===== config.mk =====
export PLATFORM = ihp-sg13g2
export DESIGN_NAME = prio_encoder_rr
export DESIGN_NICKNAME = d
export VERILOG_FILES = /design/src/rtl/prio_encoder_rr_pkg.sv /design/src/rtl/prio_encoder_rr_pick.sv /design/src/rtl/prio_encoder_rr.sv
export SDC_FILE = /design/constraint.sdc
export NUM_CORES = 1
export LEC_CHECK = 0
export BUFFER_PORTS_ARGS = -buffer_cell sg13g2_buf_4
export CAP_MARGIN = 25
export CORE_AREA = 25 25 88 91
export CTS_CLUSTER_DIAMETER = 50
export DETAILED_ROUTE_END_ITERATION = 8
export DIE_AREA = 0 0 113 116
export PLACE_DENSITY_LB_ADDON = 0.2
export SLEW_MARGIN = 20
export SYNTH_ARGS = -nofsm -noshare
export SYNTH_HDL_FRONTEND = slang
export SYNTH_HIERARCHICAL = 1
export SYNTH_SLANG_ARGS = --single-unit

===== constraint.sdc =====
create_clock -name clk -period 1.75 [get_ports clk]
set_clock_uncertainty 0.05 [all_clocks]
set_input_delay 0.35 -clock clk [delete_from_list [all_inputs] [get_ports clk]]
set_output_delay 0.35 -clock clk [all_outputs]
set_load 0.03 [all_outputs]

===== src/rtl/prio_encoder_rr_pkg.sv =====
// enc_pkg: shared mode constants, request classification and lowest-set-bit helpers.
package enc_pkg;
  localparam int ENC_MODE_FIXED = 0;
  localparam int ENC_MODE_RR = 1;
  typedef enum logic [1:0] {ENC_NONE, ENC_ONE, ENC_MULTI} enc_class_t;
  function automatic logic [5:0] lsb_index(input logic [63:0] vec);
    logic [5:0] r;
    r = '0;
    for (int i = 63; i >= 0; i--) if (vec[i]) r = 6'(i);
    return r;
  endfunction
  function automatic enc_class_t popcnt_class(input logic [63:0] vec);
    return vec == '0 ? ENC_NONE : (vec & (vec - 64'd1)) == '0 ? ENC_ONE : ENC_MULTI;
  endfunction
endpackage


===== src/rtl/prio_encoder_rr_pick.sv =====
// rr_prio_pick: round-robin pick, first set bit above ptr, else lowest set bit.
module rr_prio_pick
  import enc_pkg::*;
#(
  parameter int N = 8,
  parameter int W = 3
) (
  input  logic [N-1:0] req,
  input  logic [W-1:0] ptr,
  output logic [W-1:0] idx,
  output logic         any
);
  logic [N-1:0] masked;
  for (genvar i = 0; i < N; i++) begin : g_mask
    assign masked[i] = req[i] & (W'(i) > ptr);
  end
  assign idx = W'(lsb_index(64'(|masked ? masked : req)));
  assign any = |req;
endmodule


===== src/rtl/prio_encoder_rr.sv =====
// prio_encoder_rr: N-to-log2(N) fixed/round-robin priority encoder with a registered valid/ready output.
module prio_encoder_rr
  import enc_pkg::*;
#(
  parameter int N = 8,
  parameter int MODE = ENC_MODE_FIXED,
  localparam int W = N > 1 ? $clog2(N) : 1
) (
  input  logic         clk,
  input  logic         rst,
  input  logic [N-1:0] in_req,
  input  logic         in_valid,
  output logic         in_ready,
  output logic [W-1:0] out_idx,
  output logic         out_none,
  output logic         out_onehot,
  output logic         out_multi,
  output logic         out_valid,
  input  logic         out_ready
);
  logic [W-1:0] rr_ptr, rr_idx, idx;
  logic rr_any;
  enc_class_t cls;
  rr_prio_pick #(.N(N), .W(W)) u_pick (
    .req(in_req),
    .ptr(rr_ptr),
    .idx(rr_idx),
    .any(rr_any)
  );
  always_comb begin
    idx = MODE == ENC_MODE_RR ? rr_idx : W'(lsb_index(64'(in_req)));
    cls = popcnt_class(64'(in_req));
  end
  assign in_ready = !out_valid || out_ready;
  always_ff @(posedge clk) begin
    if (rst) begin
      out_valid <= 1'b0;
      out_idx <= '0;
      out_none <= 1'b0;
      out_onehot <= 1'b0;
      out_multi <= 1'b0;
      rr_ptr <= W'(N - 1);
    end else if (in_valid && in_ready) begin
      out_valid <= 1'b1;
      out_idx <= idx;
      out_none <= cls == ENC_NONE;
      out_onehot <= cls == ENC_ONE;
      out_multi <= cls == ENC_MULTI;
      if (rr_any) rr_ptr <= rr_idx;
    end else if (out_ready) begin
      out_valid <= 1'b0;
    end
  end
endmodule


**After elaboration in Yosys (flattened, before gate mapping)**

Index checks and enable logic that the tools add are counted.

- Bits in registers: 7
- Output and inout bits: 8
- Logic and storage cells: 28

- $add $sub $neg: 1
- Equal/unequal tests: 2
- Muxes and demuxes: 12
- Bitwise logic cells: 1
- Reduce and logical (&&, ||, !) cells: 7

Operators with widths:

| operator | count |
|---|---|
| bitwise AND 8 x 64 -> 64 bit | 1 |
| zero test 64 bit | 1 |
| two-way mux 3 bit | 8 |
| subtractor 8 x 1 -> 9 bit, second input constant | 1 |
| zero test 8 bit | 1 |
| two-way mux 2 bit | 2 |
| equality test 2 x 1 -> 1 bit, second input constant | 1 |
| equality test 2 bit, second input constant | 1 |
| zero test 2 bit | 1 |
| two-way mux 1 bit | 2 |
| nonzero test 2 bit | 1 |
| logical AND 1 bit | 1 |
| zero test 1 bit | 1 |
| logical OR 1 bit | 1 |

**Logic depth before layout (Yosys ltp)**

Gate-level depths: netlist of run 1.

- Depth after elaboration: 8
- Depth in mapped cells: 6
- Gate-level depth less buffers: 5

**Worst setup path after synthesis of run 1**

No wires, ideal clock.

- Path type: in2reg
- From: input out_ready
- To: register out_idx[2]
- Library setup time: 0.118 ns
- Data arrival time: 0.926 ns
- Data required time: 1.582 ns
- Path slack: 0.657 ns
- Cell stages on the path: 6
- Path through: nand2b_1 nand2_1 buf_2 nor3_1 a21oi_1 nor2_1

- Word-level cells in the longest chain between the ends: 2

Ends and longest elaborated chain:

| element | line | source |
|---|---|---|
| start, declared | prio_encoder_rr.sv:19 | `input logic out_ready` |
| logical OR 1 bit | prio_encoder_rr.sv:34 | `assign in_ready = !out_valid \|\| out_ready;` |
| logical AND 1 bit | prio_encoder_rr.sv:43 | `end else if (in_valid && in_ready) begin` |
| end signal, assigned | prio_encoder_rr.sv:45 | `out_idx <= idx;` |
| end, declared | prio_encoder_rr.sv:14 | `output logic [W-1:0] out_idx,` |

No other way between the ends.
A chain may end at the register's enable or synchronous reset.

**Final worst setup path of run 1**

- From: input out_ready
- To: register out_onehot

- Word-level cells in the longest chain between the ends: 2

Ends and longest elaborated chain:

| element | line | source |
|---|---|---|
| logical OR 1 bit | prio_encoder_rr.sv:34 |  |
| logical AND 1 bit | prio_encoder_rr.sv:43 |  |
| end signal, assigned | prio_encoder_rr.sv:40 | `out_onehot <= 1'b0;` |
| end signal, assigned | prio_encoder_rr.sv:47 | `out_onehot <= cls == ENC_ONE;` |
| end, declared | prio_encoder_rr.sv:16 | `output logic out_onehot,` |

No other way between the ends.

==> flow_summary.rst, run 1 <==
.. list-table::
   :header-rows: 1

   * - Metric
     - Value
   * - Via density
     - 4.98
   * - Highest clock rate
     - 952 MHz
   * - Hold Vio Cnt, Final
     - 0
   * - Netlist cell types
     - 17
   * - I/O pins
     - 20
   * - N_diodes
     - 0
   * - CTS H-tree depth
     - 1
   * - Metal4 wire len
     - 0 um
   * - Switch share
     - 19.6%
   * - Width of the chip
     - approximately 110 um
   * - Worst setup slack after placement
     - between 500 and 600 ps
   * - Synthesized cell area
     - 777 um^2
   * - Max-fanout violation count
     - 0
   * - Layout filler cell count
     - 289
   * - Slew at the pin closest to its max-slew limit
     - 192 ps
   * - Proportion of synthesized area in mux cells
     - 0%
   * - Startpoint Class
     - input port
   * - Initial Util
     - slightly below 20%
   * - Portion of total power attributed to sequential cells
     - 63.4%
   * - Area leader, netlist
     - sg13g2_dfrbpq_1
   * - PostCTS Resize Cnt
     - 0
   * - P_sw
     - 0.0000692 W
   * - Final ANT Viol Nets
     - 0
   * - Antenna violations before repair
     - 0
   * - Clock-pin slew of the registers on the worst-case setup and hold paths
     - roughly 50 ps
   * - Buffer type at the clock tree root
     - sg13g2_buf_2
   * - Placement Rows
     - 17
   * - Worst min path class
     - flop to flop
   * - Startpoint-to-endpoint class of the critical path
     - input port to flop
   * - Most frequent cell on the critical path
     - sg13g2_a21oi_1
   * - Cell area power density
     - approximately 310 nW/um^2
   * - Series of cell instances along the critical path
     - buf_4 > nand2b_1 > nand2_1 > a21oi_1 > nand4_1 > a21oi_1
   * - WL Metal3
     - roughly 840 um
   * - Reg-to-reg setup timing slack
     - 790 ps
   * - Fin Setup TNS
     - 0 ps
   * - Post-synthesis compound-gate area fraction
     - 17.8%
   * - Most common cell in the netlist
     - sg13g2_a21oi_1
   * - Clock tree from TritonCTS
     - built
   * - Logic gate share of total power
     - 15.6%
   * - Max FO, Critical Path
     - 6
   * - Instance count of the mapped netlist
     - 56
   * - RSZ-0062 raised after global routing
     - no
   * - Vias in the first global route
     - 440
   * - Fraction of the yosys area taken by sequential cells
     - around 44%
   * - Net count of the finished layout
     - 98
   * - Max_slew headroom
     - 92.3%
   * - Number of hold buffers added after cts
     - 0
   * - Inserted tap cell count
     - 0
   * - Post-route Metal2 wirelength
     - 994 um
   * - Register bit count reported by yosys
     - 7
   * - Setup repair bufs after CTS
     - 0
   * - Clock insertion delay at the later pin of the skew report
     - 150 ps
   * - Main flop type after synthesis
     - sg13g2_dfrbpq_1
   * - Clock network fraction of design power
     - a little over a fifth
   * - Min cycle time layout
     - 1050 ps
   * - Worst-path cell with the longest stage delay
     - sg13g2_nand2_1
   * - Main combinational cell family by area after synthesis
     - simple AND/OR/NAND/NOR gates
   * - GRT Util Overall
     - 2.14%
   * - Count of max-cap constraint violations
     - 0
   * - Area fraction in and, or, nand and nor cells after synthesis
     - 32.5%
   * - Commonest cells post-synth
     - sg13g2_a21oi_1 (10), sg13g2_nor2_1 (8), sg13g2_dfrbpq_1 (7)
   * - Starting DRT DRC Count
     - 24
   * - Placed Cells incl. Taps
     - 81
   * - Synthesized-area fraction occupied by xor and xnor cells
     - 0%
   * - First-pass GRT wire length
     - slightly below 3 mm
   * - Chip height
     - 116 um
   * - Total number of vias
     - 423
   * - Mean cell area of the mapped netlist
     - 13.9 um^2
   * - Top cells by area, synth
     - sg13g2_dfrbpq_1 (44%), sg13g2_a21oi_1 (12%), sg13g2_nor2_1 (7.5%)
   * - Total wirelength of the detailed-routed design
     - 1.84 mm
   * - Required time of the worst setup path
     - 1730 ps
   * - Internal Dissipation
     - 0.000283 W
   * - Final estimated routing congestion in global placement
     - 0.495
   * - Worst path arrival time
     - between 1000 and 1500 ps
   * - Detailed placer's ending HPWL
     - 1.59 mm
   * - Fraction of layout instances using a drive strength above 1
     - 29.4%
   * - Area growth from synthesis to layout
     - 45.1%
   * - Cts bufs inserted
     - 3
   * - Synth top area share
     - 44.2%
   * - IO Port Bufs
     - 19
   * - Status
     - complete, no violations
   * - Overflow after GRT
     - 0
   * - Part of the cycle the worst path needs
     - 60.0%
   * - Type of destination of the critical path
     - flop
   * - Core Area
     - around 4000 um^2
   * - # DRC
     - 0
   * - Pwr Total
     - 0.000353 W
   * - Pins Over Slew Limit
     - 0
   * - Setup-failing EPs final
     - 0
   * - Critical Path Max Stage Delay
     - 160 ps
   * - Total leakage power
     - 183 nW
   * - Synthesis Warnings
     - 3
   * - Final worst slack
     - around 700 ps
   * - VDD IR max
     - 2.10 mV
   * - Buffer levels on the longest clock path
     - 2
   * - Maximum number of pins on one net before global-route repair
     - 8
   * - Die footprint
     - about 13000 um^2
   * - Cell Count, Final, Fillers Out
     - 85
   * - Average wire per standard cell
     - 21.6 um
   * - Number of detailed-routing iterations run before antenna repair
     - 4
   * - Clock sink count
     - 7
[metal layers]
layer   track usage (%)  part of all wire (%)  vias to the layer above
Metal2             4.89                    54                      174
Metal1                -                     -                      249
Metal3             3.78                    46                        0
Metal4                0                     0                        0
Metal5                0                     0                        -
[cell type report]
class,instances,area (um^2),area share (%)
Inverter,5,27.2,2.42
Timing Repair Buffer,20,283,25.1
Multi-Input combinational cell,42,390,34.6
Sequential cell,7,343,30.4
Clock buffer,3,27.2,2.42
Clock inverter,1,5.44,0.483
Tie cell,7,50.8,4.51
[power by group through the flow]
stage	Sequential (W)	Clock, W	Combinational [W]
floorplan	0.000231	0	0.0000191
global placement	0.000227	0	0.0000555
detailed placement	0.000227	0	0.0000554
CTS	0.000224	0.0000761	0.0000555
global route	0.000224	0.0000852	0.0000612
finish	0.000224	0.0000741	0.0000549
[through the flow]
| stage | util [%] | area, um^2 | hold slack [ps] |
|---|---|---|---|
| 4_1_cts | 28.1 | 1130 | 261 |
| 3_3_place_gp | 27.3 | 1090 | 242 |
| 2_1_floorplan | - | 820 | 306 |
| 5_1_grt | 28.1 | 1130 | 280 |
| 3_5_place_dp | 27.3 | 1090 | 248 |
| 6_report | 28.1 | 1130 | 256 |
[logic make-up after synthesis]
family / after synthesis
and+or+nand+nor: 27
AOI/OAI and AO/OA: 15
DFF: 7
buffers and inverters: 6
other: 1
[layout by cell type, fill, tap and decap left out, types with 2 or more instances in the layout]
master	Yosys	final
sg13g2_a21oi_1	10	10
sg13g2_buf_2	1	3
sg13g2_buf_4	0	19
sg13g2_dfrbpq_1	7	7
sg13g2_inv_1	5	6
sg13g2_nand2_1	6	6
sg13g2_nor2_1	8	8
sg13g2_nor2b_1	2	2
sg13g2_nor3_1	4	4
sg13g2_nor4_2	2	2
sg13g2_o21ai_1	4	4
sg13g2_tiehi	1	7
[worst max-delay path: cells and delay by family]
kind / cells / cell delay (ps)
AOI/OAI and AO/OA: 2 / 230
buffers and inverters: 1 / 60
and+or+nand+nor: 3 / 380
[final timing paths]
kind,from,endpoint,cells after the start
max,out_ready,out_onehot$_SDFFE_PP0P_,6
min,out_onehot$_SDFFE_PP0P_,out_onehot$_SDFFE_PP0P_,2
max reg2reg,out_valid$_SDFFE_PP0P_,out_onehot$_SDFFE_PP0P_,5
min reg2reg,out_onehot$_SDFFE_PP0P_,out_onehot$_SDFFE_PP0P_,2
[sequential cells by signal, summed over array words and instances, names as in the netlist]
register and flops:
out_idx 3, out_none 1, out_multi 1, out_valid 1
out_onehot 1
(Power assumes the default switching activity.)
==> inputs of run 2 (changes only) <==
clock period = 1.05 ns   (was 1.75 ns; I/O delays follow)
==> run 2 against run 1 <==
  * Sequential cell count stayed put
  * Highest routed layer is now Metal4
  * Total power increased by 66%
  * Register-to-register slack got worse by 620 ps
  * Non-clock buffer count rose by 1
  * Final cell count grew 1.2%
==> flow_summary.rst, run 2 (same netlist as run 1, synthesis figures left out) <==
.. list-table::
   :header-rows: 1

   * - Metric
     - Value
   * - Clock-pin slew of the registers on the worst-case setup and hold paths
     - 50 ps
   * - Internal Dissipation
     - roughly 0.00047 W
   * - # DRC
     - 0
   * - Net count of the finished layout
     - 99
   * - Worst path buffer plus inverter count
     - 1
   * - Maximum number of pins on one net before global-route repair
     - 9
   * - Setup repair bufs after CTS
     - 0
   * - Number of detailed-routing iterations run before antenna repair
     - 3
   * - Most frequent standard cell in the layout excluding fill and tap cells
     - sg13g2_buf_4
   * - Buffer levels on the longest clock path
     - 2
   * - Worst path arrival time
     - 850 ps
   * - Number of hold buffers added after cts
     - 0
   * - Worst-path cell with the longest stage delay
     - sg13g2_dfrbpq_1
   * - Total number of vias
     - 427
   * - Antenna violations before repair
     - 0
   * - Total leakage power
     - between 150 and 200 nW
   * - Detailed placer's ending HPWL
     - 1.55 mm
   * - Portion of total power attributed to sequential cells
     - 63.6%
   * - Slew at the pin closest to its max-slew limit
     - 161 ps
   * - Count of max-cap constraint violations
     - 0
   * - Placed Cells incl. Taps
     - 82
   * - VDD IR max
     - 5.97 mV
   * - Startpoint Class
     - flop
   * - Buffer type at the clock tree root
     - sg13g2_buf_2
   * - Hold path startpoint
     - rst
   * - First-pass GRT wire length
     - approximately 2.9 mm
   * - Hold Path End
     - out_onehot$_SDFFE_PP0P_
   * - Logic gate share of total power
     - around 16%
   * - Fraction of layout instances using a drive strength above 1
     - 30.2%
   * - Pins Over Slew Limit
     - 0
   * - Number of cells on the worst reg-to-reg path
     - 6
   * - Switch share
     - 19.2%
   * - Register ranked first by flip-flop count
     - out_idx
   * - Final ANT Viol Nets
     - 0
   * - Vias in the first global route
     - 447
   * - Clock sink count
     - 7
   * - Type of destination of the critical path
     - flop
   * - Setup-failing EPs final
     - 0
   * - Total wirelength of the detailed-routed design
     - 1.74 mm
   * - Fin Setup TNS
     - 0 ps
   * - CTS H-tree depth
     - 1
   * - Placement Rows
     - 17
   * - Via density
     - 4.97
   * - Series of cell instances along the critical path
     - nand2b_1 > nand2_1 > buf_2 > nor2_1 > o21ai_1 > a21oi_1
   * - Inserted tap cell count
     - 0
   * - Initial Util
     - 19.4%
   * - Reg-to-reg setup timing slack
     - 170 ps
   * - Min cycle time layout
     - 879 ps
   * - P_sw
     - 0.000113 W
   * - Layout filler cell count
     - about 290
   * - Crit. path cell count
     - 6
   * - IO Port Bufs
     - 19
   * - Hold-critical path depth
     - 2
   * - Core Area
     - 4010 um^2
   * - Cell area power density
     - 516 nW/um^2
   * - Part of the cycle the worst path needs
     - 83.7%
   * - Max-fanout violation count
     - 0
   * - Startpoint-to-endpoint class of the critical path
     - flop to flop
   * - Average wire per standard cell
     - around 20 um
   * - Status
     - complete, no violations
   * - Clock tree from TritonCTS
     - built
   * - Cell Count, Final, Fillers Out
     - 86
   * - Max_slew headroom
     - 93.6%
   * - Clock insertion delay at the later pin of the skew report
     - approximately 150 ps
   * - I/O pins
     - 20
   * - PostCTS Resize Cnt
     - 0
   * - Most frequent cells in the layout
     - sg13g2_buf_4 (19), sg13g2_a21oi_1 (10), sg13g2_nor2_1 (8)
   * - Critical Path Max Stage Delay
     - 190 ps
   * - Final estimated routing congestion in global placement
     - 0.495
   * - Cts bufs inserted
     - 3
   * - Worst reg2reg path endpoint
     - out_idx[0]$_SDFFE_PP0P_
   * - Max FFs per register
     - 3
   * - Worst min path class
     - input port to flop
   * - Starting DRT DRC Count
     - 23
   * - Area growth from synthesis to layout
     - 46.3%
   * - Area of all sequential standard cells
     - 343 um^2
   * - GRT Util Overall
     - 2.04%
   * - Overflow after GRT
     - 0
   * - Startpoint of the most critical register-to-register path
     - out_valid$_SDFFE_PP0P_
   * - Multi-input logic area
     - 390 um^2
   * - Clock network fraction of design power
     - around a fifth
   * - Highest clock rate
     - between 1000 and 1500 MHz
   * - N_diodes
     - 0
   * - Chip height
     - 116 um
   * - Family with the most delay on the worst path
     - simple AND/OR/NAND/NOR gates
   * - Max FO, Critical Path
     - 8
   * - Hold Vio Cnt, Final
     - 0
   * - Required time of the worst setup path
     - 1030 ps
   * - Width of the chip
     - about 110 um
   * - Die footprint
     - 13100 um^2
   * - RSZ-0062 raised after global routing
     - no
==> run 2: cell types whose count changed in the layout (fill, tap and decap cells not counted), sizes merged <==
cell	before	now
buf	23	24
==> run 2: how the worst max path moves through the flow <==
| stage | start | to | slack, ps |
|---|---|---|---|
| 2_1_floorplan | out_valid$_SDFFE_PP0P_ | out_idx[2]$_SDFFE_PP0P_ | 30 |
| 3_3_place_gp | in_req[2] | out_onehot$_SDFFE_PP0P_ | 30 |
| 3_5_place_dp | in_req[2] | out_onehot$_SDFFE_PP0P_ | 40 |
| 4_1_cts | out_valid$_SDFFE_PP0P_ | out_idx[0]$_SDFFE_PP0P_ | 170 |
| 5_1_grt | out_valid$_SDFFE_PP0P_ | out_onehot$_SDFFE_PP0P_ | 20 |
| 6_report | out_valid$_SDFFE_PP0P_ | out_idx[0]$_SDFFE_PP0P_ | 170 |
==> run 2: power by group through the flow <==
stage               clock (W)  sequential (W)  combinational [W]
finish               0.000121        0.000373          0.0000920
detailed placement          0        0.000378          0.0000923
floorplan                   0        0.000386          0.0000318
global placement            0        0.000378          0.0000925
CTS                  0.000125        0.000373          0.0000926
global route         0.000140        0.000373           0.000103
==> run 2: per-layer routing <==
metal | share of wire [%] | wire [um] | GRT usage [%]
Metal5 | 0 | 0 | 0
Metal4 | 0.23 | 4 | 0
Metal3 | 46 | 798 | 3.53
Metal2 | 54 | 936 | 4.71
==> run 2: area by class of cell <==
| type | count | area share (%) |
|---|---|---|
| clock buffer | 3 | 2.40 |
| timing repair buffer | 21 | 25.7 |
| multi-input combinational | 42 | 34.3 |
| sequential | 7 | 30.2 |
| clock inverter | 1 | 0.479 |
| inverter | 5 | 2.40 |
| tie | 7 | 4.47 |
==> run 2: stage by stage <==
step                power (W)  hold WS, ps  utilization, %  cell area (um^2)  worst slack, ps
global placement     0.000470          244            27.5              1100             30.2
global route         0.000615          154            28.3              1140             23.1
floorplan            0.000417          213               -               820             29.8
finish               0.000586          154            28.3              1140              171
detailed placement   0.000470          241            27.5              1100             37.4
CTS                  0.000591          153            28.3              1140              165
==> inputs of run 3 (changes only) <==
clock period = 0.82 ns   (was 1.05 ns; I/O delays follow)
==> run 3 against run 2 <==
  * Clock power increased by 31%
  * Core utilization increased by 6.4 points
  * Non-clock buffer count increased by 17
  * Register-to-register slack got worse by 140 ps
  * Wire length increased by 14%
  * Final cell count increased by 20%
==> flow_summary.rst, run 3 (same netlist as run 1, synthesis figures left out) <==
.. list-table::
   :header-rows: 1

   * - Metric
     - Value
   * - Status
     - complete, no violations
   * - Cts bufs inserted
     - 3
   * - Net count of the finished layout
     - between 100 and 150
   * - Part of the cycle the worst path needs
     - 98.8%
   * - IO Port Bufs
     - 19
   * - Starting DRT DRC Count
     - 20
   * - Critical Path Max Stage Delay
     - roughly 150 ps
   * - Total wirelength of the detailed-routed design
     - 1.99 mm
   * - Number of detailed-routing iterations run before antenna repair
     - 4
   * - Chip height
     - 116 um
   * - N_diodes
     - 0
   * - RSZ-0062 raised after global routing
     - yes
   * - Setup-failing EPs final
     - 0
   * - Cell area power density
     - 577 nW/um^2
   * - Inserted tap cell count
     - 0
   * - Max-fanout violation count
     - 0
   * - Max FO, Critical Path
     - 4
   * - Die footprint
     - between 10000 and 15000 um^2
   * - Antenna violations before repair
     - 0
   * - Clock tree from TritonCTS
     - built
   * - First-pass GRT wire length
     - 3.15 mm
   * - # DRC
     - 0
   * - Layout filler cell count
     - between 200 and 300
   * - Hold Vio Cnt, Final
     - 0
   * - Highest clock rate
     - 1230 MHz
   * - Register ranked first by flip-flop count
     - out_idx
   * - Slew at the pin closest to its max-slew limit
     - 177 ps
   * - Startpoint Class
     - input port
   * - Most frequent standard cell in the layout excluding fill and tap cells
     - sg13g2_buf_4
   * - Total leakage power
     - around 170 nW
   * - Worst path arrival time
     - 800 ps
   * - Worst-path cell with the longest stage delay
     - sg13g2_nand4_1
   * - Final ANT Viol Nets
     - 0
   * - Total number of vias
     - 482
   * - Fin Setup TNS
     - 0 ps
   * - Overflow after GRT
     - 0
   * - Count of max-cap constraint violations
     - 0
   * - Core Area
     - between 4000 and 5000 um^2
   * - Required time of the worst setup path
     - between 800 and 900 ps
   * - I/O pins
     - 20
   * - Final estimated routing congestion in global placement
     - ~0.52
   * - Max_slew headroom
     - a little over 90%
   * - Buffer type at the clock tree root
     - sg13g2_buf_2
   * - Via density
     - 4.68
   * - Detailed placer's ending HPWL
     - 1.65 mm
   * - Startpoint-to-endpoint class of the critical path
     - input port to flop
   * - Buffer levels on the longest clock path
     - 2
   * - Fraction of layout instances using a drive strength above 1
     - around two fifths
   * - Pwr Total
     - 0.000802 W
   * - Width of the chip
     - 113 um
   * - Type of destination of the critical path
     - flop
   * - Maximum number of pins on one net before global-route repair
     - 9
   * - Most frequent cell on the critical path
     - sg13g2_nor2_1
   * - Series of cell instances along the critical path
     - buf_4 > nor2_1 > nor2_1 > o21ai_1 > nand4_1 > a21oi_2
   * - Most frequent cells in the layout
     - sg13g2_buf_4 (17), sg13g2_buf_1 (14), sg13g2_tiehi (7)
   * - Clock sink count
     - 7
   * - Worst min path class
     - input port to flop
   * - Initial Util
     - 19.4%
   * - VDD IR max
     - around 4.4 mV
   * - Pins Over Slew Limit
     - 0
   * - Placement Rows
     - 17
   * - Average wire per standard cell
     - 19.3 um
   * - Vias in the first global route
     - ~530
   * - Clock insertion delay at the later pin of the skew report
     - 150 ps
   * - Max FFs per register
     - 3
   * - Min cycle time layout
     - 810 ps
   * - Area growth from synthesis to layout
     - 79.2%
   * - CTS H-tree depth
     - 1
   * - Clock-pin slew of the registers on the worst-case setup and hold paths
     - 50 ps
   * - GRT Util Overall
     - 2.22%
==> run 3: critical path: cells and delay by family <==
kind / cells / cell delay (ps)
compound gates: 2 / 210
simple gates: 3 / 350
buf+inv: 1 / 70
==> run 3: cell type report <==
class                      count  area, um^2  area share (%)
clock buffer                   3        27.2            1.96
multi-input combinational     42         443            31.8
tie                            7        50.8            3.65
timing repair buffer          38         492            35.3
inverter                       5        29.0            2.09
clock inverter                 1        5.44           0.391
sequential                     7         345            24.8
==> run 3: report_power, final <==
part / internal, W / switching, W / total (W)
Combinational: 0.0000903 / 0.0000751 / 0.000165
Sequential: 0.000474 / 0.00000376 / 0.000478
Clock: 0.0000760 / 0.0000831 / 0.000159
Total: 0.000640 / 0.000162 / 0.000802
==> run 3: routing by layer <==
metal   vias to the layer above  routed length [um]  part of all wire, %  GRT usage [%]
Metal1                      283                   -                    -              -
Metal2                      199                1020                   51           4.78
Metal3                        0                 966                   49           4.14
Metal4                        0                   0                    0              0
Metal5                        -                   0                    0              0
==> run 3: stage by stage <==
stage                     hold slack, ps  std cells  utilization, %  worst slack, ps  area [um^2]
after global placement               237         93            30.5             -117         1220
after global routing                 106        103            34.7            -38.4         1390
after floorplan                      167         62               -            -90.7          860
after CTS                            113         99            32.1            -16.4         1290
after detailed placement             240         93            30.5             -157         1220
final                                115        103            34.7             9.93         1390
==> run 3: repair_timing <==
| action | 4_1_cts | 5_1_grt |
|---|---|---|
| endpoints found under the setup margin | 2 | 7 |
| pin swaps | 0 | 7 |
| hold buffers | 0 | 0 |
| setup buffers | 2 | 4 |
| gates resized for setup | 3 | 11 |
==> run 3: worst paths after layout <==
path | start | end | slack [ps] | cells past startpoint
min | rst | out_onehot$_SDFFE_PP0P_ | 120 | 2
max | in_req[1] | out_onehot$_SDFFE_PP0P_ | 10 | 6
max reg2reg | out_valid$_SDFFE_PP0P_ | out_onehot$_SDFFE_PP0P_ | 30 | 5
min reg2reg | out_idx[0]$_SDFFE_PP0P_ | out_idx[0]$_SDFFE_PP0P_ | 250 | 2
